This run uses the IHP SG13G2 PDK with a modified .lib file. The gates' delay, capacitance and power values were changed, so the results differ from those of the original IHP SG13G2. The other PDK files (.lef, .gds, wire RC) are unchanged.

File: src/rtl/cpu_pkg.sv
// cpu_pkg: shared types and constants for the hazard/stall control block.
//   hz_state_t : load-use FSM states (run normally / issuing extra bubbles)
//   REG_ZERO   : hard-wired zero register index, never a hazard source
package cpu_pkg;

    typedef enum logic {HZ_RUN, HZ_LU_STALL} hz_state_t;

    localparam int unsigned REG_ZERO = 0;

endpackage

File: src/rtl/sat_counter.sv
// sat_counter: W-bit up counter that sticks at all-ones.
//   clk   in  clock
//   reset in  synchronous active-high clear
//   inc   in  count enable
//   q     out current count
module sat_counter #(
    parameter int W = 16
) (
    input  logic         clk,
    input  logic         reset,
    input  logic         inc,
    output logic [W-1:0] q
);

    logic [W-1:0] r_q;

    always_ff @(posedge clk)
        if (reset) r_q <= '0;
        else if (inc && r_q != '1) r_q <= r_q + 1'b1;

    assign q = r_q;

endmodule

File: src/rtl/hazard_stall_unit.sv
// hazard_stall_unit: ID-stage stall/flush/freeze control for hazards forwarding cannot cover.
//   clk, reset                      clock, synchronous active-high reset
//   ID_EX_MemRead, ID_EX_Rw         load in EX and its destination
//   IF_ID_Ra, IF_ID_Rb, IF_ID_UsesRb sources of the instruction in ID
//   EX_MEM_MemRead, EX_MEM_MemWrite memory access in MEM
//   MemReady                        data memory completes this cycle
//   BrTaken                         taken branch resolved in MEM
//   PCWrite, IF_ID_Write            front-end enables
//   IF_ID_Flush, ID_EX_Bubble       squash IF/ID, inject NOP into ID/EX
//   Pipe_Freeze                     hold ID/EX, EX/MEM, MEM/WB
//   MemTimeout                      sticky: memory stalled TIMEOUT cycles in a row
//   StallCycles, FlushCount         saturating performance counters
module hazard_stall_unit
    import cpu_pkg::*;
#(
    parameter int REG_W    = 5,
    parameter int LU_STALL = 1,
    parameter int TIMEOUT  = 255,
    parameter int CNT_W    = 16
) (
    input  logic             clk,
    input  logic             reset,
    input  logic             ID_EX_MemRead,
    input  logic [REG_W-1:0] ID_EX_Rw,
    input  logic [REG_W-1:0] IF_ID_Ra,
    input  logic [REG_W-1:0] IF_ID_Rb,
    input  logic             IF_ID_UsesRb,
    input  logic             EX_MEM_MemRead,
    input  logic             EX_MEM_MemWrite,
    input  logic             MemReady,
    input  logic             BrTaken,
    output logic             PCWrite,
    output logic             IF_ID_Write,
    output logic             IF_ID_Flush,
    output logic             ID_EX_Bubble,
    output logic             Pipe_Freeze,
    output logic             MemTimeout,
    output logic [CNT_W-1:0] StallCycles,
    output logic [CNT_W-1:0] FlushCount
);

    localparam int CW = $clog2(LU_STALL + 1);
    localparam int TW = $clog2(TIMEOUT + 1);

    hz_state_t     r_state, w_state_nx;
    logic [CW-1:0] r_cnt, w_cnt_nx;
    logic [TW-1:0] r_wait, w_wait_nx;
    logic          r_timeout;
    logic          w_busy, w_lu, w_stall, w_stall_inc, w_flush_inc;

    assign w_busy = (EX_MEM_MemRead | EX_MEM_MemWrite) & ~MemReady;
    assign w_lu   = ID_EX_MemRead & (ID_EX_Rw != REG_W'(REG_ZERO)) &
                    ((ID_EX_Rw == IF_ID_Ra) | (IF_ID_UsesRb & (ID_EX_Rw == IF_ID_Rb)));
    // Once in LU_STALL the pending bubbles are issued regardless of lu.
    assign w_stall     = (r_state == HZ_LU_STALL) | w_lu;
    assign w_stall_inc = ~reset & ~w_busy & ~BrTaken & w_stall;
    assign w_flush_inc = ~reset & ~w_busy & BrTaken;

    // Priority reset > busy > branch > stall, folded into each enable.
    always_comb begin
        PCWrite      = (reset | w_busy) ? 1'b0 : (BrTaken | ~w_stall);
        IF_ID_Write  = (reset | w_busy) ? 1'b0 : (BrTaken | ~w_stall);
        IF_ID_Flush  = reset | (~w_busy & BrTaken);
        ID_EX_Bubble = reset | (~w_busy & (BrTaken | w_stall));
        Pipe_Freeze  = ~reset & w_busy;
    end

    // A frozen pipe holds state and bubble count; a branch abandons any stall.
    always_comb begin
        w_state_nx = r_state;
        w_cnt_nx   = r_cnt;
        if (!w_busy) begin
            if (BrTaken) begin
                w_state_nx = HZ_RUN;
                w_cnt_nx   = '0;
            end else if (r_state == HZ_LU_STALL) begin
                w_cnt_nx   = r_cnt - 1'b1;
                w_state_nx = (r_cnt == CW'(1)) ? HZ_RUN : HZ_LU_STALL;
            end else if (w_lu && LU_STALL > 1) begin
                w_state_nx = HZ_LU_STALL;
                w_cnt_nx   = CW'(LU_STALL - 1);
            end
        end
    end

    assign w_wait_nx = w_busy ? ((r_wait == TW'(TIMEOUT)) ? r_wait : r_wait + 1'b1) : '0;

    always_ff @(posedge clk) begin
        if (reset) begin
            r_state   <= HZ_RUN;
            r_cnt     <= '0;
            r_wait    <= '0;
            r_timeout <= 1'b0;
        end else begin
            r_state   <= w_state_nx;
            r_cnt     <= w_cnt_nx;
            r_wait    <= w_wait_nx;
            r_timeout <= r_timeout | (w_busy & (w_wait_nx == TW'(TIMEOUT)));
        end
    end

    assign MemTimeout = r_timeout;

    sat_counter #(.W(CNT_W)) u_stall_cnt (
        .clk   (clk),
        .reset (reset),
        .inc   (w_stall_inc),
        .q     (StallCycles)
    );

    sat_counter #(.W(CNT_W)) u_flush_cnt (
        .clk   (clk),
        .reset (reset),
        .inc   (w_flush_inc),
        .q     (FlushCount)
    );

endmodule

File: config.mk
export PLATFORM = ihp-sg13g2
export DESIGN_NAME = hazard_stall_unit
export DESIGN_NICKNAME = d
export VERILOG_FILES = /design/src/rtl/cpu_pkg.sv /design/src/rtl/sat_counter.sv /design/src/rtl/hazard_stall_unit.sv
export SDC_FILE = /design/constraint.sdc
export NUM_CORES = 1
export LEC_CHECK = 0
export BUFFER_PORTS_ARGS = -buffer_cell sg13g2_buf_4
export CELL_PAD_IN_SITES_DETAIL_PLACEMENT = 0
export CELL_PAD_IN_SITES_GLOBAL_PLACEMENT = 1
export CORE_AREA = 18 18 121 124
export DETAILED_ROUTE_END_ITERATION = 6
export DIE_AREA = 0 0 139 142
export HOLD_SLACK_MARGIN = 0.06
export LIB_FILES = /design/modified/sg13g2_stdcell_typ_1p20V_25C.lib
export PLACE_DENSITY = 0.91
export RECOVER_POWER = 25
export SETUP_SLACK_MARGIN = 0.1
export SLEW_MARGIN = 20
export SYNTH_ARGS = -nofsm -noshare
export SYNTH_HDL_FRONTEND = slang
export SYNTH_SLANG_ARGS = --single-unit
File: constraint.sdc
create_clock -name clk -period 2.15 [get_ports clk]
set_input_delay 0.5375 -clock clk [delete_from_list [all_inputs] [get_ports clk]]
set_output_delay 0.5375 -clock clk [all_outputs]
set_load 0.05 [all_outputs]
File: ihp-sg13g2_excerpts/config.mk
# From ihp-sg13g2/config.mk (excerpt)
# A value set with ?= is a default, which the design's own settings replace.
export DONT_USE_CELLS += \
sg13g2_lgcp_1 \
sg13g2_sighold \
sg13g2_slgcp_1 \
sg13g2_dfrbp_2
export IO_PLACER_V ?= Metal2
export IO_PLACER_H ?= Metal3
export MIN_ROUTING_LAYER    ?= Metal2
export MAX_ROUTING_LAYER    ?= Metal5
File: ihp-sg13g2_excerpts/tech.lef
# From ihp-sg13g2/lef/sg13g2_tech.lef (excerpt)
LAYER Metal1
  TYPE ROUTING ;
  DIRECTION HORIZONTAL ;
  PITCH 0.42 ;
  WIDTH 0.16 ;
END Metal1
LAYER Metal2
  TYPE ROUTING ;
  DIRECTION VERTICAL ;
  PITCH 0.48 ;
  WIDTH 0.20 ;
END Metal2
LAYER Metal3
  TYPE ROUTING ;
  DIRECTION HORIZONTAL ;
  PITCH 0.42 ;
  WIDTH 0.20 ;
END Metal3
LAYER Metal4
  TYPE ROUTING ;
  DIRECTION VERTICAL ;
  PITCH 0.48 ;
  WIDTH 0.20 ;
END Metal4
LAYER Metal5
  TYPE ROUTING ;
  DIRECTION HORIZONTAL ;
  PITCH 0.42 ;
  WIDTH 0.20 ;
END Metal5
# From ihp-sg13g2/lef/sg13g2_stdcell.lef (excerpt)
SITE CoreSite
  CLASS CORE ;
  SIZE 0.48 BY 3.78 ;
END CoreSite
File: ihp-sg13g2_excerpts/setRC.tcl
# From ihp-sg13g2/setRC.tcl (excerpt)
# kohm/um and pF/um, for estimates until the routed wires are extracted.
set_layer_rc -layer Metal2 -resistance 2.53519E-03 -capacitance 1.69121E-04
set_layer_rc -layer Metal3 -resistance 1.54329E-03 -capacitance 1.82832E-04
set_layer_rc -layer Metal4 -resistance 6.31424E-04 -capacitance 1.66454E-04
set_layer_rc -layer Metal5 -resistance 6.84051E-04 -capacitance 8.57431E-05
set_wire_rc -signal -resistance 2.07259E-03 -capacitance 1.73072E-04
set_wire_rc -clock -resistance 2.48603E-03 -capacitance 1.44812E-04
File: ihp-sg13g2_excerpts/modified/cells.lib
/* modified .lib (not the original values) */
/* Excerpt of the modified library that the flow read. Cells: for some kinds of gate, the type with
   the most instances after synthesis. It also covers part of the worst setup path after layout.
   Some of that path's arcs have their delay table, with only the index points near the path's slews
   and loads. Where several tables fit an arc's edges, the slowest sets its delay; tables that set
   no delay on this path are left out. The other tables are samples, cut to their first index
   points. Everything else is left out. */
/* /design/modified/sg13g2_stdcell_typ_1p20V_25C.lib (modified) */
library (sg13g2_stdcell_typ_1p20V_25C) {
  delay_model : table_lookup;
  capacitive_load_unit (1,pf);
  leakage_power_unit : "1pW";
  time_unit : "1ns";
  voltage_unit : "1V";
  nom_voltage : 1.2;
  power_lut_template (POWER_7x7ds1) {
    variable_1 : input_transition_time;
    variable_2 : total_output_net_capacitance;
  }
  lu_table_template (TIMING_DELAY_7x7ds1) {
    variable_1 : input_net_transition;
    variable_2 : total_output_net_capacitance;
  }
  power_lut_template (passive_POWER_7x1ds1) {
    variable_1 : input_transition_time;
  }
  cell (sg13g2_a21oi_1) {
    area : 9.072;
    cell_leakage_power : 194.611;
    pin (Y) {
      direction : "output";
      function : "!((A1*A2)+B1)";
    }
    pin (A1) {
      direction : "input";
      capacitance : 0.00283308;
    }
    pin (A2) {
      direction : "input";
      capacitance : 0.00286652;
    }
    pin (B1) {
      direction : "input";
      capacitance : 0.00270559;
    }
  }
  cell (sg13g2_a22oi_1) {
    area : 10.8486;
    pin (Y) {
      direction : "output";
      function : "!((A1*A2)+(B1*B2))";
      timing () {
        related_pin : "B2";
        timing_sense : negative_unate;
        timing_type : combinational;
        when : "(A1 * !A2)";
        cell_fall (TIMING_DELAY_7x7ds1) {
          index_1 ("0.0186, 0.0966");
          index_2 ("0.001, 0.0234");
          values ( \
            "0.051212, 0.190192", \
            "0.0885784, 0.25222" \
          );
        }
      }
    }
    pin (A1) {
      direction : "input";
      capacitance : 0.00291739;
    }
    pin (A2) {
      direction : "input";
      capacitance : 0.00290995;
    }
    pin (B1) {
      direction : "input";
      capacitance : 0.0028556;
    }
    pin (B2) {
      direction : "input";
      capacitance : 0.00283447;
    }
  }
  cell (sg13g2_and4_1) {
    area : 14.5152;
    cell_leakage_power : 284.07;
    pin (X) {
      direction : "output";
      function : "(A*B*C*D)";
      timing () {
        related_pin : "A";
        timing_sense : positive_unate;
        timing_type : combinational;
        cell_rise (TIMING_DELAY_7x7ds1) {
          index_1 ("0.0186, 0.0966");
          index_2 ("0.001, 0.0234");
          values ( \
            "0.112645, 0.194683", \
            "0.142421, 0.225139" \
          );
        }
      }
    }
    pin (A) {
      direction : "input";
      capacitance : 0.00199061;
    }
    pin (B) {
      direction : "input";
      capacitance : 0.00209646;
    }
    pin (C) {
      direction : "input";
      capacitance : 0.0020926;
    }
    pin (D) {
      direction : "input";
      capacitance : 0.00209929;
    }
  }
  cell (sg13g2_buf_1) {
    area : 7.2576;
    cell_leakage_power : 154.444;
    pin (X) {
      direction : "output";
      function : "A";
    }
    pin (A) {
      direction : "input";
      capacitance : 0.00203705;
    }
  }
  cell (sg13g2_buf_16) {
    area : 45.36;
    pin (X) {
      direction : "output";
      function : "A";
      timing () {
        related_pin : "A";
        timing_sense : positive_unate;
        timing_type : combinational;
        cell_fall (TIMING_DELAY_7x7ds1) {
          index_1 ("0.0186, 0.0966");
          index_2 ("0.001, 0.3744");
          values ( \
            "0.074485, 0.152881", \
            "0.118185, 0.198108" \
          );
        }
      }
    }
    pin (A) {
      direction : "input";
      capacitance : 0.0153449;
    }
  }
  cell (sg13g2_buf_8) {
    area : 23.5872;
    pin (X) {
      direction : "output";
      function : "A";
      timing () {
        related_pin : "A";
        timing_sense : positive_unate;
        timing_type : combinational;
        cell_rise (TIMING_DELAY_7x7ds1) {
          index_1 ("0.0186, 0.0966, 0.174");
          index_2 ("0.001, 0.1872, 0.312");
          values ( \
            "0.0659271, 0.151879, 0.203642", \
            "0.110541, 0.19788, 0.249467", \
            "0.139566, 0.229222, 0.280698" \
          );
        }
      }
    }
    pin (A) {
      direction : "input";
      capacitance : 0.0077092;
    }
  }
  cell (sg13g2_dfrbpq_1) {
    area : 48.9888;
    cell_leakage_power : 857.667;
    pin (Q) {
      direction : "output";
      function : "IQ";
      timing () {
        related_pin : "CLK";
        timing_sense : non_unate;
        timing_type : rising_edge;
        cell_rise (TIMING_DELAY_7x7ds1) {
          index_1 ("0.0186, 0.0966");
          index_2 ("0.001, 0.0234");
          values ( \
            "0.236031, 0.33455", \
            "0.292763, 0.39215" \
          );
        }
      }
    }
    pin (CLK) {
      direction : "input";
      capacitance : 0.00221574;
      internal_power () {
        rise_power (passive_POWER_7x1ds1) {
          index_1 ("0.0186, 0.0966, 0.174");
          values ( \
            "0.0100526, 0.00970106, 0.00972508" \
          );
        }
      }
    }
    pin (D) {
      direction : "input";
      capacitance : 0.0011357;
    }
    pin (RESET_B) {
      direction : "input";
      capacitance : 0.00406933;
    }
    ff (IQ,IQN) {
      clear : "RESET_B'";
      clocked_on : "CLK";
      next_state : "D";
    }
  }
  cell (sg13g2_inv_1) {
    area : 5.4432;
    cell_leakage_power : 85.6844;
    pin (Y) {
      direction : "output";
      function : "!(A)";
      timing () {
        related_pin : "A";
        timing_sense : negative_unate;
        timing_type : combinational;
        cell_rise (TIMING_DELAY_7x7ds1) {
          index_1 ("0.0186, 0.0966");
          index_2 ("0.001, 0.0234, 0.039");
          values ( \
            "0.0263228, 0.108668, 0.164015", \
            "0.0509868, 0.163045, 0.220598" \
          );
        }
      }
    }
    pin (A) {
      direction : "input";
      capacitance : 0.00286745;
    }
  }
  cell (sg13g2_mux2_1) {
    area : 18.144;
    cell_leakage_power : 352.265;
    pin (X) {
      direction : "output";
      function : "(!S*A0)+(S*A1)";
      timing () {
        related_pin : "A0";
        timing_sense : positive_unate;
        timing_type : combinational;
        cell_rise (TIMING_DELAY_7x7ds1) {
          index_1 ("0.0186, 0.0966, 0.174");
          index_2 ("0.001, 0.0234");
          values ( \
            "0.106535, 0.201764", \
            "0.154424, 0.250102", \
            "0.187012, 0.283894" \
          );
        }
      }
    }
    pin (A0) {
      direction : "input";
      capacitance : 0.00180736;
    }
    pin (A1) {
      direction : "input";
      capacitance : 0.001875;
    }
    pin (S) {
      direction : "input";
      capacitance : 0.0032827;
    }
  }
  cell (sg13g2_nand2_1) {
    area : 7.2576;
    cell_leakage_power : 164.116;
    pin (Y) {
      direction : "output";
      function : "!(A*B)";
      timing () {
        related_pin : "A";
        timing_sense : negative_unate;
        timing_type : combinational;
        cell_rise (TIMING_DELAY_7x7ds1) {
          index_1 ("0.0186, 0.0966");
          index_2 ("0.001, 0.0234");
          values ( \
            "0.0195375, 0.0746999", \
            "0.0375868, 0.111381" \
          );
        }
      }
    }
    pin (A) {
      direction : "input";
      capacitance : 0.00236646;
    }
    pin (B) {
      direction : "input";
      capacitance : 0.00244206;
    }
  }
  cell (sg13g2_nor2_1) {
    area : 7.2576;
    cell_leakage_power : 135.165;
    pin (Y) {
      direction : "output";
      function : "!(A+B)";
      internal_power () {
        related_pin : "B";
        rise_power (POWER_7x7ds1) {
          index_1 ("0.0186, 0.0966, 0.174");
          index_2 ("0.001, 0.0234");
          values ( \
            "0.00203968, 0.00242118", \
            "0.00196351, 0.00218989", \
            "0.00210421, 0.0021697" \
          );
        }
      }
    }
    pin (A) {
      direction : "input";
      capacitance : 0.00237173;
    }
    pin (B) {
      direction : "input";
      capacitance : 0.00227687;
    }
  }
  cell (sg13g2_nor4_2) {
    area : 21.7728;
    pin (Y) {
      direction : "output";
      function : "!(A+B+C+D)";
      timing () {
        related_pin : "B";
        timing_sense : negative_unate;
        timing_type : combinational;
        cell_rise (TIMING_DELAY_7x7ds1) {
          index_1 ("0.0186, 0.0966, 0.174");
          index_2 ("0.001, 0.0468, 0.078");
          values ( \
            "0.102146, 0.365961, 0.543094", \
            "0.126501, 0.391592, 0.569079", \
            "0.142353, 0.411976, 0.589839" \
          );
        }
      }
    }
    pin (A) {
      direction : "input";
      capacitance : 0.00449193;
    }
    pin (B) {
      direction : "input";
      capacitance : 0.00445938;
    }
    pin (C) {
      direction : "input";
      capacitance : 0.00442421;
    }
    pin (D) {
      direction : "input";
      capacitance : 0.0043165;
    }
  }
  cell (sg13g2_o21ai_1) {
    area : 9.072;
    cell_leakage_power : 160.833;
    pin (Y) {
      direction : "output";
      function : "!((A1+A2)*B1)";
      timing () {
        related_pin : "A2";
        timing_sense : negative_unate;
        timing_type : combinational;
        cell_rise (TIMING_DELAY_7x7ds1) {
          index_1 ("0.0186, 0.0966, 0.174, 0.3294");
          index_2 ("0.001, 0.0234");
          values ( \
            "0.0508809, 0.188237", \
            "0.0764707, 0.219233", \
            "0.0944315, 0.249512", \
            "0.120344, 0.305798" \
          );
        }
      }
    }
    pin (A1) {
      direction : "input";
      capacitance : 0.00296696;
    }
    pin (A2) {
      direction : "input";
      capacitance : 0.00293973;
    }
    pin (B1) {
      direction : "input";
      capacitance : 0.00282447;
    }
  }
  cell (sg13g2_or2_1) {
    area : 9.072;
    cell_leakage_power : 220.598;
    pin (X) {
      direction : "output";
      function : "(A+B)";
      timing () {
        related_pin : "A";
        timing_sense : positive_unate;
        timing_type : combinational;
        cell_rise (TIMING_DELAY_7x7ds1) {
          index_1 ("0.0186, 0.0966, 0.174");
          index_2 ("0.001, 0.0234, 0.039");
          values ( \
            "0.060876, 0.132128, 0.179036", \
            "0.101013, 0.17283, 0.219795", \
            "0.126897, 0.199653, 0.246574" \
          );
        }
      }
    }
    pin (A) {
      direction : "input";
      capacitance : 0.00202437;
    }
    pin (B) {
      direction : "input";
      capacitance : 0.00188364;
    }
  }
  cell (sg13g2_tiehi) {
    area : 7.2576;
    cell_leakage_power : 120.197;
    pin (L_HI) {
      direction : "output";
      function : "1";
    }
  }
  cell (sg13g2_xnor2_1) {
    area : 14.5152;
    cell_leakage_power : 202.558;
    pin (Y) {
      direction : "output";
      function : "!(A^B)";
      internal_power () {
        related_pin : "B";
        rise_power (POWER_7x7ds1) {
          index_1 ("0.0186, 0.0966");
          index_2 ("0.001, 0.0234, 0.039");
          values ( \
            "0.00787511, 0.00784238, 0.00766372", \
            "0.0075413, 0.00769737, 0.00765944" \
          );
        }
      }
    }
    pin (A) {
      direction : "input";
      capacitance : 0.00371038;
    }
    pin (B) {
      direction : "input";
      capacitance : 0.00335828;
    }
  }
  cell (sg13g2_xor2_1) {
    area : 14.5152;
    pin (X) {
      direction : "output";
      function : "(A^B)";
      timing () {
        related_pin : "A";
        timing_sense : positive_unate;
        timing_type : combinational;
        when : "!B";
        cell_fall (TIMING_DELAY_7x7ds1) {
          index_1 ("0.0186, 0.0966");
          index_2 ("0.001, 0.0234");
          values ( \
            "0.0876569, 0.14919", \
            "0.116582, 0.179129" \
          );
        }
      }
    }
    pin (A) {
      direction : "input";
      capacitance : 0.00379188;
    }
    pin (B) {
      direction : "input";
      capacitance : 0.0033895;
    }
  }
}
Results with the modified .lib:
## Word-level counts from Yosys, hierarchy flattened

Cells that the tools add are included.
W data, S select, Z words.

| storage, ports and cells | value |
|---|---|
| bits in registers | 43 |
| latch bits | 0 |
| bits in writable memories | 0 |
| ROM bits | 0 |
| input port bits | 23 |
| output and inout bits | 38 |
| word-level logic and storage cells | 55 |
| memories kept | 0 |

| cells by class | value |
|---|---|
| add/sub/neg operators | 4 |
| $mul | 0 |
| div/mod/pow operators | 0 |
| order comparisons | 0 |
| eq/ne operators | 6 |
| shift operators | 0 |
| multiplexer cells | 8 |
| bitwise gates (word level) | 26 |
| reductions and logical operators | 5 |

Operators by type and width:

| kind | count |
|---|---|
| $add A16 B1 Y16 const B | 2 |
| $ne A16 B16 Y1 const B | 2 |
| $eq A8 B8 Y1 const B | 2 |
| $mux W8 | 2 |
| $and A1 B1 Y1 | 12 |
| $eq A5 B5 Y1 | 2 |
| $or A1 B1 Y1 | 9 |
| $add A8 B1 Y8 const B | 1 |
| $mux W1 | 6 |
| $not A1 Y1 | 5 |
| $reduce_bool A5 Y1 | 1 |
| $logic_and A1 B1 Y1 | 2 |
| $reduce_and A2 Y1 | 1 |
| $reduce_bool A2 Y1 | 1 |
| $sub A1 B1 Y1 const B | 1 |

## Logic depth before layout (Yosys ltp)

| depth | value |
|---|---|
| depth after elaboration | 8 |
| gate-level depth with buffers | 8 |
| mapped depth without buffers | 6 |

## By module

Synthesis repeated with hierarchy kept, for this count alone.

| second synthesis, totals | value |
|---|---|
| cell total of the unflattened synthesis | 274 |
| area total of the unflattened synthesis | 4,410.8 um^2 |

By module, submodules not included:

| module | times used | cells each | area each (um^2) | seq. area each (um^2) |
|---|---|---|---|---|
| sat_counter | 2 | 96 | 1,567.6 | 783.8 |
| hazard_stall_unit | 1 | 82 | 1,275.5 | 538.9 |

## Least setup slack after synthesis

Ideal clock, no wire load.

| path | value |
|---|---|
| path kind | input to output |
| from | input ID_EX_Rw[4] |
| to | output PCWrite |
| arrival time | 2,044 ps |
| path slack | -431 ps |
| stages | 7 |
| buffers on the path | 3 |
| cell sequence | or4_1 o21ai_1 o21ai_1 buf_2 buf_2 a21oi_1 buf_1 |

| between the ends | value |
|---|---|
| longest elaborated chain between the ends | 8 |

RTL lines:

| item | line | text |
|---|---|---|
| start: declaration | hazard_stall_unit.sv:24 | `input logic [REG_W-1:0] ID_EX_Rw,` |
| $eq A5 B5 Y1 | hazard_stall_unit.sv:53 | `((ID_EX_Rw == IF_ID_Ra) \| (IF_ID_UsesRb & (ID_EX_Rw == IF_ID_Rb)));` |
| $and A1 B1 Y1 | hazard_stall_unit.sv:53 |  |
| $or A1 B1 Y1 | hazard_stall_unit.sv:53 |  |
| $and A1 B1 Y1 * | hazard_stall_unit.sv:52 | `assign w_lu = ID_EX_MemRead & (ID_EX_Rw != REG_W'(REG_ZERO)) &` |
| $or A1 B1 Y1 * | hazard_stall_unit.sv:55 | `assign w_stall = (r_state == HZ_LU_STALL) \| w_lu;` |
| $not A1 Y1 * | -- |  |
| $or A1 B1 Y1 * | -- |  |
| $mux W1 * | -- |  |
| end: declaration | hazard_stall_unit.sv:32 | `output logic PCWrite,` |

Every way passes the cells marked *; elsewhere a longest branch is shown, timed or not.

## Worst setup path after layout

| path | value |
|---|---|
| from | input ID_EX_Rw[4] |
| to | output ID_EX_Bubble |

| between the ends | value |
|---|---|
| longest elaborated chain between the ends | 8 |

RTL lines:

| item | line | text |
|---|---|---|
| $eq A5 B5 Y1 | hazard_stall_unit.sv:53 |  |
| $and A1 B1 Y1 | hazard_stall_unit.sv:53 |  |
| $or A1 B1 Y1 | hazard_stall_unit.sv:53 |  |
| $and A1 B1 Y1 * | hazard_stall_unit.sv:52 |  |
| $or A1 B1 Y1 * | hazard_stall_unit.sv:55 |  |
| $or A1 B1 Y1 * | hazard_stall_unit.sv:64 | `ID_EX_Bubble = reset \| (~w_busy & (BrTaken \| w_stall));` |
| $and A1 B1 Y1 * | hazard_stall_unit.sv:64 |  |
| $or A1 B1 Y1 * | hazard_stall_unit.sv:64 |  |
| end: declaration | hazard_stall_unit.sv:35 | `output logic ID_EX_Bubble,` |

Marked as above.

## The excerpt's cells in the synthesized netlist

Instances and area:

| library cell | count | area (um^2) |
|---|---|---|
| dfrbpq_1 | 43 | 2,106.5 |
| nor2_1 | 39 | 283.0 |
| inv_1 | 20 | 108.9 |
| xnor2_1 | 18 | 261.3 |
| a21oi_1 | 17 | 154.2 |
| nand2_1 | 14 | 101.6 |
| xor2_1 | 10 | 145.2 |
| mux2_1 | 8 | 145.2 |
| buf_1 | 8 | 58.1 |
| o21ai_1 | 7 | 63.5 |
| and4_1 | 6 | 87.1 |
| or2_1 | 3 | 27.2 |
| a22oi_1 | 2 | 21.7 |
| buf_8 | 1 | 23.6 |
| nor4_2 | 1 | 21.8 |
| tiehi | 1 | 7.3 |
| types not in the excerpt (16) | 78 | 818.3 |
| all cells | 276 | 4,434.3 |

## Worst setup path after layout, arc by arc

Extracted parasitics: loads include the wires, and delays are computed at the effective capacitance, not at the whole load.

| launch | value |
|---|---|
| path kind | input to output |
| input arrival | 0.5375 ns |

Arcs:

| library cell | arc | edge in and out | input wire delay (ns) | slew at the input (ns) | output load (pF) | arc delay (ns) |
|---|---|---|---|---|---|---|
| buf_16 | A->X | fall->fall | 0.0002 | 0.0004 | 0.0124 | 0.0667 |
| xor2_1 | A->X | fall->fall | 0.0001 | 0.0209 | 0.0079 | 0.1075 |
| nor4_2 | B->Y | fall->rise | 0.0001 | 0.0642 | 0.0036 | 0.1313 |
| a22oi_1 | B2->Y | rise->fall | 0.0000 | 0.0914 | 0.0048 | 0.1136 |
| o21ai_1 | A2->Y | fall->rise | 0.0000 | 0.0967 | 0.0181 | 0.1852 |
| a21o_1 | A2->X | rise->rise | 0.0002 | 0.1822 | 0.0107 | 0.2594 |
| buf_8 | A->X | rise->rise | 0.0001 | 0.0860 | 0.0554 | 0.1296 |

| end of the path | value |
|---|---|
| arrival time | 1.5324 ns |
| data required time | 1.6125 ns |
| path slack | 0.0801 ns |

Results with the modified .lib:
==> results.json <==
{
  "finalHoldViolations": 0,
  "die-width_microns": 139,
  "wl_microns": 8120,
  "grt_pass1_wl_microns": 13100,
  "slew_viol_final": 0,
  "peakVddDrop_mv": 3.94,
  "worstHoldPathType": "flip-flop to flip-flop",
  "clk_pin_slew_worst_paths_ns": 0.05,
  "yosys_warnings": 1,
  "drive_gt1_frac": 0.185,
  "drv_fanout": 0,
  "grt_pass1_vias": 2111,
  "ios": 61,
  "r2r_start": "u_stall_cnt.q[0]",
  "reg2reg_depth": 6,
  "io_buffers": 60,
  "areaGrowthSynthToFinish_pct": 29.6,
  "tritoncts": "built",
  "worstSetupPathType": "input port to output port",
  "endpoint": "ID_EX_Bubble",
  "final_antenna_net_count": 0,
  "maxSlewHeadroom": 0.886,
  "grt_antenna_before_repair": 0,
  "dpl.hpwl_microns": 6550,
  "crit_fanout": 4,
  "grt.overflow.total": 0,
  "setup.reg_to_reg.worst_slack_ns": 0.57,
  "wl_per_cell_microns": 20.8,
  "hold_ws_ns": 0.405,
  "cts_made_buffers": 9,
  "p_per_area_mw_per_mm2": 237,
  "dr.pass1.iters": 4,
  "critPathLaunchType": "input port",
  "ys_seq_area_frac": 0.475,
  "num_vias": 2050,
  "worstReg2RegEnd": "u_stall_cnt.q[0]",
  "final-setup-viol-count": 0,
  "layout_common_cells": "57 x buf_4, 43 x dfrbpq_1, 43 x tiehi, 39 x nor2_1, 20 x inv_1",
  "crit_start": "ID_EX_Rw[4]",
  "rsz0062_at_grt": "true",
  "vias_per_cell": 5.26,
  "multi_input_area_sq_mm": 0.00211,
  "place_worst_setup_slack_ns": 0.0486,
  "cts.sinks": 43,
  "grt_max_degree": 9,
  "n_antenna_cell": 0,
  "drcViolationCount": 0,
  "initial_core_util": 0.423,
  "die_h_microns": 142,
  "fin_crit_sh": 0.963,
  "fill_cells": 609,
  "cts_max_path_buffers": 2,
  "synth-seq-cells": 43,
  "timing.final.ws_setup_ns": 0.0801,
  "finalWorstPathRequiredPeriod_ns": 2.07,
  "layout_commonest_cell": "buf_4",
  "nets": 410,
  "syn_area_per_cell_sq_um": 16.1,
  "holdPathStages": 2,
  "clock.fmax_mhz": 483,
  "die_area_sq_mm": 0.0197,
  "core-area_sq_mm": 0.0105,
  "tightest_slew_ns": 0.286,
  "drt_iter0_markers": 147,
  "fp-row-count": 27,
  "cts_root_buf": "buf_4",
  "tap_cells": 0,
  "critical_path_required_ns": 1.61,
  "synthCells": 276,
  "setup.worst_path.end_class": "output port",
  "maxCapViolCount": 0,
  "seq_area_sq_mm": 0.00211,
  "cp_data_arrival_time_ns": 1.53,
  "h-tree-depth": 3,
  "synthesis.area_sq_mm": 0.00443,
  "track_usage": 0.0589,
  "synth_cell_types": 32,
  "status": "finished clean",
  "clk_latency_ns": 0.27,
  "ctsHoldBuffers": 0,
  "power.leakage_nw": 629,
  "finClkSkew_ns": 0.00643,
  "place_congestion": 0.489
}
[state kept, by name (all words and copies together) (netlist names)]
name / cells
u_stall_cnt.q: 16
r_state: 1
r_wait: 8
MemTimeout: 1
r_cnt: 1
u_flush_cnt.q: 16
[per-stage QoR]
step	instances	utilization	area [sq um]	total power [mW]	setup TNS, ns
final	390	0.548	5750	1.36	0
after global routing	390	0.548	5750	1.42	-0.0421
after CTS	390	0.553	5800	1.38	0
after detailed placement	376	0.532	5580	1.08	0
after global placement	376	0.532	5580	1.08	0
after floorplan	318	-	4780	1.05	-0.0298
[area by class of cell]
cell class,count,share of cell area
inverter,20,0.0189
sequential,43,0.367
multi-input combinational,200,0.367
tie,43,0.0543
clock buffer,14,0.0306
timing repair buffer,70,0.163
[how the worst min path moves through the flow]
stage                     startpoint         end  slack, ns
after floorplan              r_state     r_state       0.37
after global placement    MemTimeout  MemTimeout       0.39
after detailed placement  MemTimeout  MemTimeout       0.39
after global routing           reset  MemTimeout       0.44
after CTS                 MemTimeout  MemTimeout       0.42
final                     MemTimeout  MemTimeout       0.41
[cells in the mapped netlist, drive strengths merged]
cell type  number  area (sq um)
and3            5          63.5
nand3          13           118
and4            6          87.1
xnor2          18           261
nand2          14           102
a21oi          18           169
nand3b          1          12.7
nor3           14           142
mux2            8           145
dfrbpq         43          2110
or4             2          29.0
tiehi           1          7.26
or2             4          38.1
a22oi           2          21.7
a21o            9           114
o21ai           7          63.5
nor4            8          98.0
nor2b          10          90.7
inv            20           109
and2            4          36.3
xor2           10           145
nand2b          2          18.1
nand4           5          54.4
buf            12           109
nor2           40           294
[routing by layer]
metal | routed length [microns] | share of wire | up-vias | track usage
Metal2 | 4610 | 0.57 | 862 | 0.161
Metal3 | 3360 | 0.41 | 40 | 0.0852
Metal1 | - | - | 1146 | -
Metal5 | 5 | 0.00062 | - | 0
Metal4 | 144 | 0.018 | 2 | 0
[repair_timing]
action / CTS / global route
gates cloned: 0 / 0
gates resized for setup: 3 / 1
pin swaps: 6 / 2
setup buffers: 0 / 0
endpoints found under the setup margin: 3 / 3
[logic make-up after synthesis]
kind of cell | synth area share
flip-flops | 0.475
AND/OR/NAND/NOR | 0.267
multiplexers | 0.0327
buffers and inverters | 0.0491
other | 0.00164
XOR/XNOR | 0.0917
AO/OA/AOI/OAI | 0.0830
[critical path, stage by stage]
cell,delay (ns)
buf_16,0.07
xor2_1,0.11
nor4_2,0.13
a22oi_1,0.11
o21ai_1,0.19
a21o_1,0.26
buf_8,0.13
[where the power goes]
group	total, mW	internal, mW	switching, mW
logic	0.0866	0.0348	0.0518
registers	0.986	0.984	0.00208
clock network	0.290	0.130	0.160
total	1.36	1.15	0.214
Note: power is estimated with default switching activity, not from simulation.
